`src/rtl/seven_seg_pkg.sv`:
```
// Shared definitions for the 7-segment scan controller.
//   - Segment byte layout {a,b,c,d,e,f,g,dp}, MSB = a, active-high.
//   - Segment patterns for BCD digits 0..9 (dp bit always 0 here).
//   - Scan FSM state encoding.
package seven_seg_pkg;

  localparam int unsigned SEG_BIT_A  = 7;
  localparam int unsigned SEG_BIT_B  = 6;
  localparam int unsigned SEG_BIT_C  = 5;
  localparam int unsigned SEG_BIT_D  = 4;
  localparam int unsigned SEG_BIT_E  = 3;
  localparam int unsigned SEG_BIT_F  = 2;
  localparam int unsigned SEG_BIT_G  = 1;
  localparam int unsigned SEG_BIT_DP = 0;

  localparam logic [7:0] SEG_BLANK   = 8'h00;
  localparam logic [7:0] SEG_DP_MASK = 8'h01;

  localparam logic [7:0] SEG_0 = 8'b1111_1100;
  localparam logic [7:0] SEG_1 = 8'b0110_0000;
  localparam logic [7:0] SEG_2 = 8'b1101_1010;
  localparam logic [7:0] SEG_3 = 8'b1111_0010;
  localparam logic [7:0] SEG_4 = 8'b0110_0110;
  localparam logic [7:0] SEG_5 = 8'b1011_0110;
  localparam logic [7:0] SEG_6 = 8'b1011_1110;
  localparam logic [7:0] SEG_7 = 8'b1110_0000;
  localparam logic [7:0] SEG_8 = 8'b1111_1110;
  localparam logic [7:0] SEG_9 = 8'b1111_0110;

  typedef enum logic [1:0] {
    IDLE  = 2'd0,
    BLANK = 2'd1,
    DRIVE = 2'd2
  } scan_state_e;

endpackage

```
`src/rtl/bcd2seven_seg.sv`:
```
// Combinational BCD to 7-segment decoder.
//   bcd_i : 4-bit BCD code
//   seg_o : {a,b,c,d,e,f,g,dp}, dp always 0; codes 10..15 give all-off
module bcd2seven_seg
  import seven_seg_pkg::*;
(
  input  logic [3:0] bcd_i,
  output logic [7:0] seg_o
);

  always_comb begin
    seg_o = SEG_BLANK;
    case (bcd_i)
      4'd0:    seg_o = SEG_0;
      4'd1:    seg_o = SEG_1;
      4'd2:    seg_o = SEG_2;
      4'd3:    seg_o = SEG_3;
      4'd4:    seg_o = SEG_4;
      4'd5:    seg_o = SEG_5;
      4'd6:    seg_o = SEG_6;
      4'd7:    seg_o = SEG_7;
      4'd8:    seg_o = SEG_8;
      4'd9:    seg_o = SEG_9;
      default: seg_o = SEG_BLANK;
    endcase
  end

endmodule

```
`src/rtl/seven_seg_scan_ctrl.sv`:
```
// Time-multiplexed scan controller for a common-segment 7-segment bank.
//   clk, rst_n          : clock, asynchronous active-low reset
//   en                  : scan enable, 0 forces the display dark
//   upd_valid/upd_ready : frame handshake; frame lands in a pending register
//   upd_bcd             : digit i at [4i+3:4i], digit 0 rightmost
//   upd_dp, upd_blink   : per-digit decimal point / blink enable
//   lz_en               : live leading-zero suppression enable
//   SEG_DATA            : {a..g,dp}, active-high, registered
//   dig_en              : one-hot digit enable, registered with SEG_DATA
//   frame_done          : one-cycle pulse on the first guard cycle of a frame
module seven_seg_scan_ctrl
  import seven_seg_pkg::*;
#(
  parameter int unsigned NUM_DIGITS   = 4,
  parameter int unsigned DIGIT_CYCLES = 50000,
  parameter int unsigned BLANK_CYCLES = 500,
  parameter int unsigned BLINK_FRAMES = 64
) (
  input  logic                    clk,
  input  logic                    rst_n,
  input  logic                    en,
  input  logic                    upd_valid,
  output logic                    upd_ready,
  input  logic [4*NUM_DIGITS-1:0] upd_bcd,
  input  logic [NUM_DIGITS-1:0]   upd_dp,
  input  logic [NUM_DIGITS-1:0]   upd_blink,
  input  logic                    lz_en,
  output logic [7:0]              SEG_DATA,
  output logic [NUM_DIGITS-1:0]   dig_en,
  output logic                    frame_done
);

  localparam int unsigned CNT_MAX = (DIGIT_CYCLES > BLANK_CYCLES) ? DIGIT_CYCLES : BLANK_CYCLES;
  localparam int unsigned CNT_W   = $clog2(CNT_MAX + 1);
  localparam int unsigned IDX_W   = $clog2(NUM_DIGITS);
  localparam int unsigned FRM_W   = $clog2(BLINK_FRAMES + 1);

  localparam logic [IDX_W-1:0] IDX_LAST   = IDX_W'(NUM_DIGITS - 1);
  localparam logic [CNT_W-1:0] DRIVE_LAST = CNT_W'(DIGIT_CYCLES - 1);
  localparam logic [CNT_W-1:0] BLANK_LAST = CNT_W'(BLANK_CYCLES - 1);
  localparam logic [FRM_W-1:0] FRM_LAST   = FRM_W'(BLINK_FRAMES - 1);
  localparam scan_state_e      AFTER_DRIVE = (BLANK_CYCLES == 0) ? DRIVE : BLANK;

  scan_state_e             state_q, state_d;
  logic [IDX_W-1:0]        idx_q, idx_d;
  logic [CNT_W-1:0]        cnt_q, cnt_d;
  logic [FRM_W-1:0]        frm_q, frm_d;
  logic                    blink_ph_q, blink_ph_d;

  logic [4*NUM_DIGITS-1:0] act_bcd_q, act_bcd_d;
  logic [NUM_DIGITS-1:0]   act_dp_q, act_dp_d;
  logic [NUM_DIGITS-1:0]   act_blink_q, act_blink_d;

  logic [4*NUM_DIGITS-1:0] pend_bcd_q;
  logic [NUM_DIGITS-1:0]   pend_dp_q;
  logic [NUM_DIGITS-1:0]   pend_blink_q;
  logic                    pend_vld_q;

  logic [7:0]              seg_q, seg_d;
  logic [NUM_DIGITS-1:0]   dig_q, dig_d;
  logic                    done_q;

  logic                    drive_end, wrap, swap;
  logic [3:0]              cur_bcd;
  logic                    cur_dp, cur_blink, lz_hit, all_zero;
  logic [7:0]              dec_seg;

  assign upd_ready  = ~pend_vld_q;
  assign SEG_DATA   = seg_q;
  assign dig_en     = dig_q;
  assign frame_done = done_q;

  // Scan sequencing and frame bookkeeping.
  always_comb begin
    state_d    = state_q;
    idx_d      = idx_q;
    cnt_d      = cnt_q;
    frm_d      = frm_q;
    blink_ph_d = blink_ph_q;
    drive_end  = (state_q == DRIVE) && (cnt_q == DRIVE_LAST);
    wrap       = drive_end && (idx_q == IDX_LAST);

    case (state_q)
      IDLE: begin
        if (en) begin
          idx_d   = '0;
          cnt_d   = '0;
          state_d = AFTER_DRIVE;
        end
      end
      BLANK: begin
        if (cnt_q == BLANK_LAST) begin
          cnt_d   = '0;
          state_d = DRIVE;
        end else begin
          cnt_d = cnt_q + CNT_W'(1);
        end
      end
      DRIVE: begin
        if (drive_end) begin
          cnt_d   = '0;
          idx_d   = wrap ? '0 : idx_q + IDX_W'(1);
          state_d = AFTER_DRIVE;
        end else begin
          cnt_d = cnt_q + CNT_W'(1);
        end
      end
      default: state_d = IDLE;
    endcase

    if (wrap) begin
      if (frm_q == FRM_LAST) begin
        frm_d      = '0;
        blink_ph_d = ~blink_ph_q;
      end else begin
        frm_d = frm_q + FRM_W'(1);
      end
    end

    // Disable overrides sequencing but keeps blink phase; a swap due on
    // this same edge still goes through below.
    if (!en) begin
      state_d    = IDLE;
      idx_d      = '0;
      cnt_d      = '0;
      frm_d      = '0;
      blink_ph_d = blink_ph_q;
    end

    swap        = pend_vld_q && (wrap || (state_q == IDLE));
    act_bcd_d   = swap ? pend_bcd_q   : act_bcd_q;
    act_dp_d    = swap ? pend_dp_q    : act_dp_q;
    act_blink_d = swap ? pend_blink_q : act_blink_q;
  end

  // Select the digit about to be driven and evaluate leading-zero suppression:
  // walking from the top digit down to digit 1, a digit is suppressed while
  // it and every digit above it are zero.
  always_comb begin
    cur_bcd   = '0;
    cur_dp    = 1'b0;
    cur_blink = 1'b0;
    lz_hit    = 1'b0;
    all_zero  = 1'b1;
    for (int unsigned i = 0; i < NUM_DIGITS; i++) begin
      if (idx_d == IDX_W'(i)) begin
        cur_bcd   = act_bcd_d[4*i +: 4];
        cur_dp    = act_dp_d[i];
        cur_blink = act_blink_d[i];
      end
    end
    for (int unsigned k = 0; k < NUM_DIGITS - 1; k++) begin
      all_zero = all_zero && (act_bcd_d[4*(NUM_DIGITS-1-k) +: 4] == 4'd0);
      if ((idx_d == IDX_W'(NUM_DIGITS - 1 - k)) && all_zero) begin
        lz_hit = 1'b1;
      end
    end
  end

  bcd2seven_seg u_dec (
    .bcd_i (cur_bcd),
    .seg_o (dec_seg)
  );

  // Outputs are computed from next-state values so segments and digit
  // enable are registered together on the same edge as the state.
  always_comb begin
    seg_d = SEG_BLANK;
    dig_d = '0;
    if (state_d == DRIVE) begin
      seg_d = ((lz_en && lz_hit) || (blink_ph_d && cur_blink)) ? SEG_BLANK : dec_seg;
      seg_d = seg_d | (cur_dp ? SEG_DP_MASK : SEG_BLANK);
      for (int unsigned i = 0; i < NUM_DIGITS; i++) begin
        dig_d[i] = (idx_d == IDX_W'(i));
      end
    end
  end

  always_ff @(posedge clk or negedge rst_n) begin
    if (!rst_n) begin
      state_q      <= IDLE;
      idx_q        <= '0;
      cnt_q        <= '0;
      frm_q        <= '0;
      blink_ph_q   <= 1'b0;
      act_bcd_q    <= '0;
      act_dp_q     <= '0;
      act_blink_q  <= '0;
      pend_bcd_q   <= '0;
      pend_dp_q    <= '0;
      pend_blink_q <= '0;
      pend_vld_q   <= 1'b0;
      seg_q        <= SEG_BLANK;
      dig_q        <= '0;
      done_q       <= 1'b0;
    end else begin
      state_q     <= state_d;
      idx_q       <= idx_d;
      cnt_q       <= cnt_d;
      frm_q       <= frm_d;
      blink_ph_q  <= blink_ph_d;
      act_bcd_q   <= act_bcd_d;
      act_dp_q    <= act_dp_d;
      act_blink_q <= act_blink_d;
      seg_q       <= seg_d;
      dig_q       <= dig_d;
      done_q      <= wrap;
      if (upd_valid && upd_ready) begin
        pend_bcd_q   <= upd_bcd;
        pend_dp_q    <= upd_dp;
        pend_blink_q <= upd_blink;
        pend_vld_q   <= 1'b1;
      end else if (swap) begin
        pend_vld_q <= 1'b0;
      end
    end
  end

endmodule

```
`config.mk`:
```
export PLATFORM = asap7
export DESIGN_NAME = seven_seg_scan_ctrl
export DESIGN_NICKNAME = d
export VERILOG_FILES = /design/src/rtl/seven_seg_pkg.sv /design/src/rtl/bcd2seven_seg.sv /design/src/rtl/seven_seg_scan_ctrl.sv
export SDC_FILE = /design/constraint.sdc
export NUM_CORES = 1
export LEC_CHECK = 0
export BUFFER_PORTS_ARGS = -buffer_cell BUFx4_ASAP7_75t_R
export CAP_MARGIN = 20
export CORE_UTILIZATION = 40
export CORNER = BC
export CTS_CLUSTER_DIAMETER = 25
export DETAILED_ROUTE_END_ITERATION = 8
export PLACE_DENSITY = 0.63
export SETUP_SLACK_MARGIN = 30.0
export SLEW_MARGIN = 5
export SYNTH_ARGS = -nofsm -noshare
export SYNTH_HDL_FRONTEND = slang
export SYNTH_SLANG_ARGS = --single-unit
```
`constraint.sdc`:
```
# times in ps, capacitances in fF
create_clock -name clk -period 966 [get_ports clk]
set_clock_uncertainty 5 [all_clocks]
set_input_delay 193.2 -clock clk [delete_from_list [all_inputs] [get_ports clk]]
set_output_delay 193.2 -clock clk [all_outputs]
set_load 2 [all_outputs]
```
==> results of run 1 <==
kinds of logic (layout without fill, tap and decap cells):
group           after synthesis  count (layout)  synth area share (%)
simple gates                208             208                  26.7
compound gates              114             114                  19.9
flops                        90              90                  45.5
buf+inv                      72             101                  5.66
xor+xnor                      9               9                  1.92
fa+ha+maj                     1               1                 0.175
other cells                   1              90                0.0583
layer usage:
| layer | part of all wire, % | global-route usage [%] | vias up |
|---|---|---|---|
| M3 | 48 | 13.0 | 232 |
| M4 | 7.7 | 2.02 | 30 |
| M7 | 0 | 0 | - |
| M1 | - | - | 1890 |
| M5 | 2.4 | 2.15 | 0 |
| M2 | 42 | 17.3 | 2855 |
| M6 | 0 | 0 | 0 |
per-stage QoR:
stage          power [mW]  setup WS (ps)  cells  area [um2]
6_report            0.331            520    713        85.9
3_5_place_dp        0.250            484    697        83.8
2_1_floorplan       0.234            518    584        78.9
3_3_place_gp        0.249            489    697        83.8
5_1_grt             0.343            505    713        85.9
4_1_cts             0.333            524    713        85.9
how the worst min path moves through the flow:
stage,from,cells past startpoint,endpoint
CTS,frm_q[6],1,frm_q[6]
global route,frm_q[6],1,frm_q[6]
finish,frm_q[6],1,frm_q[6]
detailed placement,frm_q[6],1,frm_q[6]
floorplan,frm_q[6],1,frm_q[6]
global placement,frm_q[6],1,frm_q[6]
layout make-up:
class | instances | area (um2) | share of cell area (%)
Clock buffer | 9 | 0.919 | 1.07
Clock inverter | 7 | 1.12 | 1.31
Inverter | 42 | 1.90 | 2.21
Multi-Input combinational cell | 332 | 36.6 | 42.6
Sequential cell | 90 | 34.1 | 39.7
Tap cell | 100 | 2.92 | 3.40
Tie cell | 90 | 3.94 | 4.58
Timing Repair Buffer | 43 | 4.37 | 5.09
worst max-delay path, stage by stage (launching register included):
cell,delay (ps)
DFFASRHQNx1,118
INVx1,67
NAND2x1,63
AND2x2,27
AOI211x1,24
AND2x2,26
OR3x1,30
AOI22x1,19
OA21x2,24
OA211x2,20
registers in the layout (all words and copies together), names as in the netlist, 2 cells and up:
signal / cells
state_q: 2
SEG_DATA: 8
pend_blink_q: 4
pend_bcd_q: 16
dig_en: 4
act_bcd_q: 16
act_dp_q: 4
act_blink_q: 4
pend_dp_q: 4
frm_q: 7
cnt_q: 16
idx_q: 2
power by group:
part | switching, mW | internal [mW]
sequential | 0.0157 | 0.133
combinational | 0.0501 | 0.0482
clock | 0.0554 | 0.0283
total | 0.121 | 0.210
placed cells by master, fill, tap and decap left out, types with 20 or more instances in the layout:
cell type / instances
NOR2x1: 23
NAND2x1: 28
BUFx4: 51
INVx1: 41
OA21x2: 24
AO21x1: 25
TIEHIx1: 90
DFFASRHQNx1: 90
OR3x1: 20
AND2x2: 27
AND3x1: 55
==> flow_metrics.py, run 1 <==
metrics = {
    "routing": {
        "vias": 5007,
        "drt-pass1-iter-count": 4,
        "wl_m4_um": 106,
        "wirelength_m2_um": 572,
        "m3RoutedLength_um": 666,
        "wl_um": 1380,
        "via_per_inst": 7.02,
        "remaining_drc_errors": 0,
        "drtIter0Drc": 98,
        "antenna_left": 0,
        "wire_per_inst_um": 1.93,
    },
    "outcome": {
        "status": "complete, but fails checks",
        "violations": "max-slew violations",
    },
    "worst_setup_path": {
        "crit_start": "pend_vld_q",
        "worst-r2r-setup-slack_ps": 520,
        "reg2reg_to": "SEG_DATA[4]",
        "arrival_ps": 479,
        "cp-endpoint": "SEG_DATA[4]",
        "crit_required_ps": 999,
        "crit_type": "reg2reg",
        "endpoint_kind": "flip-flop",
        "reg2reg_from": "pend_vld_q",
        "worstSetupStartpointType": "flip-flop",
        "worst-path-max-fanout": 29,
        "worst_r2r_path_depth": 9,
    },
    "yosys": {
        "synth_top_cell_by_area": "DFFASRHQNx1",
        "synthesis.area_um2": 75.0,
        "synth_seq_cells": 90,
        "synthTopCellsByArea": "DFFASRHQNx1 45%, AND3x1 6.4%, NAND2x1 3.3%, OA21x2 3.3%, AND2x2 3.1%",
        "async_reset_ff_share_pct": 100,
        "synthCells": 495,
        "synth.top_cell.area_share_pct": 45.5,
        "synth_most_common_cell": "DFFASRHQNx1",
        "ys_types": 39,
        "ys.flop_type": "DFFASRHQNx1",
        "synth_common_cells": "90 x DFFASRHQNx1, 55 x AND3x1, 41 x INVx1",
        "synth_warnings": 1,
        "ys_seq_area_share_pct": 45.5,
        "postSynthAreaPerCell_um2": 0.152,
    },
    "global_routing": {
        "grt_first_pass_wirelength_um": 2250,
        "grt_max_degree": 91,
        "grt.overflow.total": 0,
        "grtUsageTotal_pct": 7.01,
        "grt_pass1_vias": 4555,
    },
    "die": {
        "die_w_um": 15.7,
        "row_count": 50,
        "ios": 43,
        "core-area_um2": 184,
        "die_area_um2": 246,
        "initial_utilization_pct": 40.7,
        "dieHeight_um": 15.7,
    },
    "job": {
        "maxCapViolations": 0,
    },
    "power": {
        "p_per_area_nw_per_um2": 3860,
        "leakagePower_nw": 39.2,
        "worst_ir_drop_vdd_v": 0.00127,
    },
    "sta": {
        "hold_viol": 0,
        "setup_violations": 0,
        "timing.hold.ws_ps": 32.3,
        "finalMaxSlewViolations": 47,
        "post-route-period-util_pct": 46.2,
        "max_slew_margin_pct": -19.5,
        "grt_setup_unrepaired": "false",
        "max_slew.worst_pin.slew_ps": 382,
        "finalWorstPathRequiredPeriod_ps": 446,
        "fmax_ghz": 2.24,
        "fin_setup_tns_ps": 0,
    },
    "clock_tree": {
        "cts_buffers": 9,
        "cts_tree": "done",
        "cts_sinks": 90,
        "cts_max_level": 3,
        "path_clk_slew_ps": 23,
        "cts_buffer_depth": 2,
        "clock_latency_ps": 51,
        "ctsResizeCount": 0,
        "postCtsSetupBuffers": 0,
        "cts-root-buf": "BUFx4",
        "ctsHoldBuffers": 0,
    },
    "cells_and_area": {
        "synthToLayoutAreaGrowth_pct": 14.5,
        "fillers": 947,
        "fin_nets": 637,
        "final_core_util_pct": 46.6,
        "drive_gt1_share_pct": 25.3,
        "n_antenna_cell": 0,
    },
    "placed_design": {
        "hpwl_um": 993,
        "gp_congestion": 0.569,
        "numPortBuffers": 42,
    },
    "min_path": {
        "hold_path.class": "reg2reg",
    },
}
No activity file was read; power rests on OpenSTA's default activity.
==> run 2, diff against run 1 <==
--- a/config.mk
+++ b/config.mk
@@ -5,13 +5,14 @@
 export SDC_FILE = /design/constraint.sdc
 export NUM_CORES = 1
 export LEC_CHECK = 0
+export ABC_AREA = 1
 export BUFFER_PORTS_ARGS = -buffer_cell BUFx4_ASAP7_75t_R
 export CAP_MARGIN = 20
 export CORE_UTILIZATION = 40
 export CORNER = BC
 export CTS_CLUSTER_DIAMETER = 25
 export DETAILED_ROUTE_END_ITERATION = 8
-export PLACE_DENSITY = 0.63
+export PLACE_DENSITY = 0.65
 export SETUP_SLACK_MARGIN = 30.0
 export SLEW_MARGIN = 5
 export SYNTH_ARGS = -nofsm -noshare
==> constraint.sdc (replaced) <==
# times in ps, capacitances in fF
create_clock -name clk -period 370 [get_ports clk]
set_clock_uncertainty 5 [all_clocks]
set_input_delay 74 -clock clk [delete_from_list [all_inputs] [get_ports clk]]
set_output_delay 74 -clock clk [all_outputs]
set_load 2 [all_outputs]
==> flow_metrics.py, run 2 <==
metrics = {
    "outcome": {
        "status": "completed",
    },
    "yosys": {
        "synth.top_cell.area_share_pct": 44.9,
        "synthTopCellsByArea": "DFFASRHQNx1 45%, NOR2x1 9.7%, NAND2x1 7.4%, AO21x1 5.2%, OAI21x1 4.6%",
        "ys_seq_area_share_pct": 44.9,
        "async_reset_ff_share_pct": 100,
        "postSynthAreaPerCell_um2": 0.139,
        "synth_seq_cells": 90,
        "synth_most_common_cell": "DFFASRHQNx1",
        "synthCells": 545,
        "synth_common_cells": "90 x DFFASRHQNx1, 84 x NOR2x1, 78 x INVx1",
        "synth_warnings": 1,
        "synth_top_cell_by_area": "DFFASRHQNx1",
        "ys.flop_type": "DFFASRHQNx1",
        "synthesis.area_um2": 75.9,
        "ys_types": 34,
    },
    "sta": {
        "finalWorstPathRequiredPeriod_ps": 328,
        "finalMaxSlewViolations": 0,
        "timing.hold.ws_ps": 34.7,
        "hold_viol": 0,
        "max_slew_margin_pct": 34.8,
        "post-route-period-util_pct": 88.5,
        "grt_setup_unrepaired": "false",
        "setup_violations": 0,
        "fin_setup_tns_ps": 0,
        "fmax_ghz": 3.05,
        "max_slew.worst_pin.slew_ps": 209,
    },
    "cells_and_area": {
        "n_antenna_cell": 0,
        "drive_gt1_share_pct": 19.6,
        "stdcell_area_um2": 88.8,
        "layout_common_cells": "90 x DFFASRHQNx1, 90 x TIEHIx1, 83 x NOR2x1, 78 x INVx1, 63 x NAND2x1",
        "top_regs": "act_bcd_q x16, cnt_q x16, pend_bcd_q x16",
        "fin_nets": 717,
        "final_cells": 793,
        "synthToLayoutAreaGrowth_pct": 16.9,
    },
    "worst_setup_path": {
        "crit_required_ps": 401,
        "crit_slowest_cell": "DFFASRHQNx1",
        "critPathMaxStageDelay_ps": 55,
        "arrival_ps": 359,
        "worstSetupStartpointType": "flip-flop",
        "crit_type": "reg2reg",
        "path_delay_family": "simple AND/OR/NAND/NOR gates",
        "path_buf_inv": 1,
        "crit_chain": "INVx3, NOR2x1, NAND2x1, NOR2x2, NAND3x2, OAI21x1, NAND2x1, NAND2x1, AOI21x1, NOR2x1, NAND2x1, OAI21x1, NOR2x1, NOR2x1, NOR2x2",
        "endpoint_kind": "flip-flop",
        "worst-path-max-fanout": 6,
    },
    "die": {
        "initial_utilization_pct": 41.0,
        "ios": 43,
        "core-area_um2": 185,
        "dieHeight_um": 15.8,
        "row_count": 50,
        "die_w_um": 15.8,
        "die_area_um2": 249,
    },
    "clock_tree": {
        "ctsHoldBuffers": 0,
        "cts_tree": "done",
        "cts_sinks": 90,
        "cts_max_level": 3,
        "path_clk_slew_ps": 21,
        "cts_buffers": 9,
        "cts_buffer_depth": 2,
        "cts-root-buf": "BUFx4",
        "clock_latency_ps": 49,
    },
    "power": {
        "power_uw": 911,
        "worst_ir_drop_vdd_v": 0.00261,
        "p_per_area_nw_per_um2": 10300,
        "leakagePower_nw": 41.4,
    },
    "placed_design": {
        "gp_congestion": 0.566,
        "hpwl_um": 1000,
        "dp.cells": 765,
        "numPortBuffers": 42,
        "place_area_um2": 85.9,
    },
    "global_routing": {
        "grt_pass1_vias": 4432,
        "grtUsageTotal_pct": 6.83,
        "m4_usage_pct": 1.70,
        "top_usage_layer": "M2",
        "grt_max_degree": 91,
        "grt_first_pass_wirelength_um": 2180,
        "grt.overflow.total": 0,
        "m3_usage_pct": 12.1,
        "globalRoutem2Util_pct": 17.9,
    },
    "routing": {
        "via_per_inst": 6.06,
        "remaining_drc_errors": 0,
        "vias": 4808,
        "drt-pass1-iter-count": 4,
        "drtIter0Drc": 115,
        "antenna_left": 0,
        "wl_um": 1330,
        "wire_per_inst_um": 1.68,
    },
    "job": {
        "maxCapViolations": 0,
    },
    "min_path": {
        "hold_path.class": "reg2reg",
    },
}
## run 2: cell types whose count changed after synthesis, sizes merged, moves of 13 or more
cell / before / now
NOR2: 23 / 99
INV: 42 / 86
NAND2: 28 / 70
AND3: 55 / 22
AO21: 25 / 45
OR3: 20 / 0
AND2: 28 / 11
OA21: 24 / 8
OAI21: 14 / 30
AOI21: 13 / 28
BUF: 30 / 16
AND5: 15 / 2
## run 2: per-layer routing
layer  vias to the layer above  wire length (um)  share of wire (%)
M1                        1909                 -                  -
M6                           0                 0                  0
M4                          23                95                7.1
M3                         219               605                 45
M5                           0                30                2.3
M7                           -                 0                  0
M2                        2657               599                 45
## run 2: cells by family after synthesis
| family | synth area share (%) |
|---|---|
| AOI/OAI and AO/OA | 16.3 |
| xor gates and xnor gates | 0.423 |
| buffers and inverters | 7.30 |
| DFF | 44.9 |
| other | 0.0576 |
| and+or+nand+nor | 31.0 |
## run 2: metrics by stage
step | utilization [%] | setup slack [ps]
3_3_place_gp | 46.4 | 33.7
4_1_cts | 47.2 | 32.8
2_1_floorplan | - | 47.2
6_report | 47.9 | 42.5
5_1_grt | 47.9 | 29.8
3_5_place_dp | 46.4 | 30.7
## run 2: final cells by class
type	count	area [um2]
tap	100	2.92
clock inverter	5	0.467
tie	90	3.94
sequential	90	34.1
fill	994	96.4
multi-input combinational	352	36.3
inverter	86	3.94
timing repair buffer	59	6.01
clock buffer	11	1.06
## run 2: final timing paths
path	startpoint	endpoint	slack, ps	cells past startpoint
setup reg to reg	cnt_q[4]	SEG_DATA[4]	42	15
min in group asynchronous	rst_n	SEG_DATA[4]	44	1
setup / recovery	cnt_q[4]	SEG_DATA[4]	42	15
hold / removal	act_blink_q[2]	act_blink_q[2]	35	1
hold reg to reg	act_blink_q[2]	act_blink_q[2]	35	1
max in group asynchronous	rst_n	act_bcd_q[0]	262	1
## run 2: power by group
part	switching (mW)	leakage, nW	internal [mW]
clock	0.133	1.13	0.0750
combinational	0.196	30.5	0.121
sequential	0.0425	9.80	0.343
total	0.372	41.4	0.539
## run 2: what timing repair did
item                       in CTS  in global routing
setup buffers                   0                 12
resized for setup               0                  3
setup endpoints to repair       0                  6
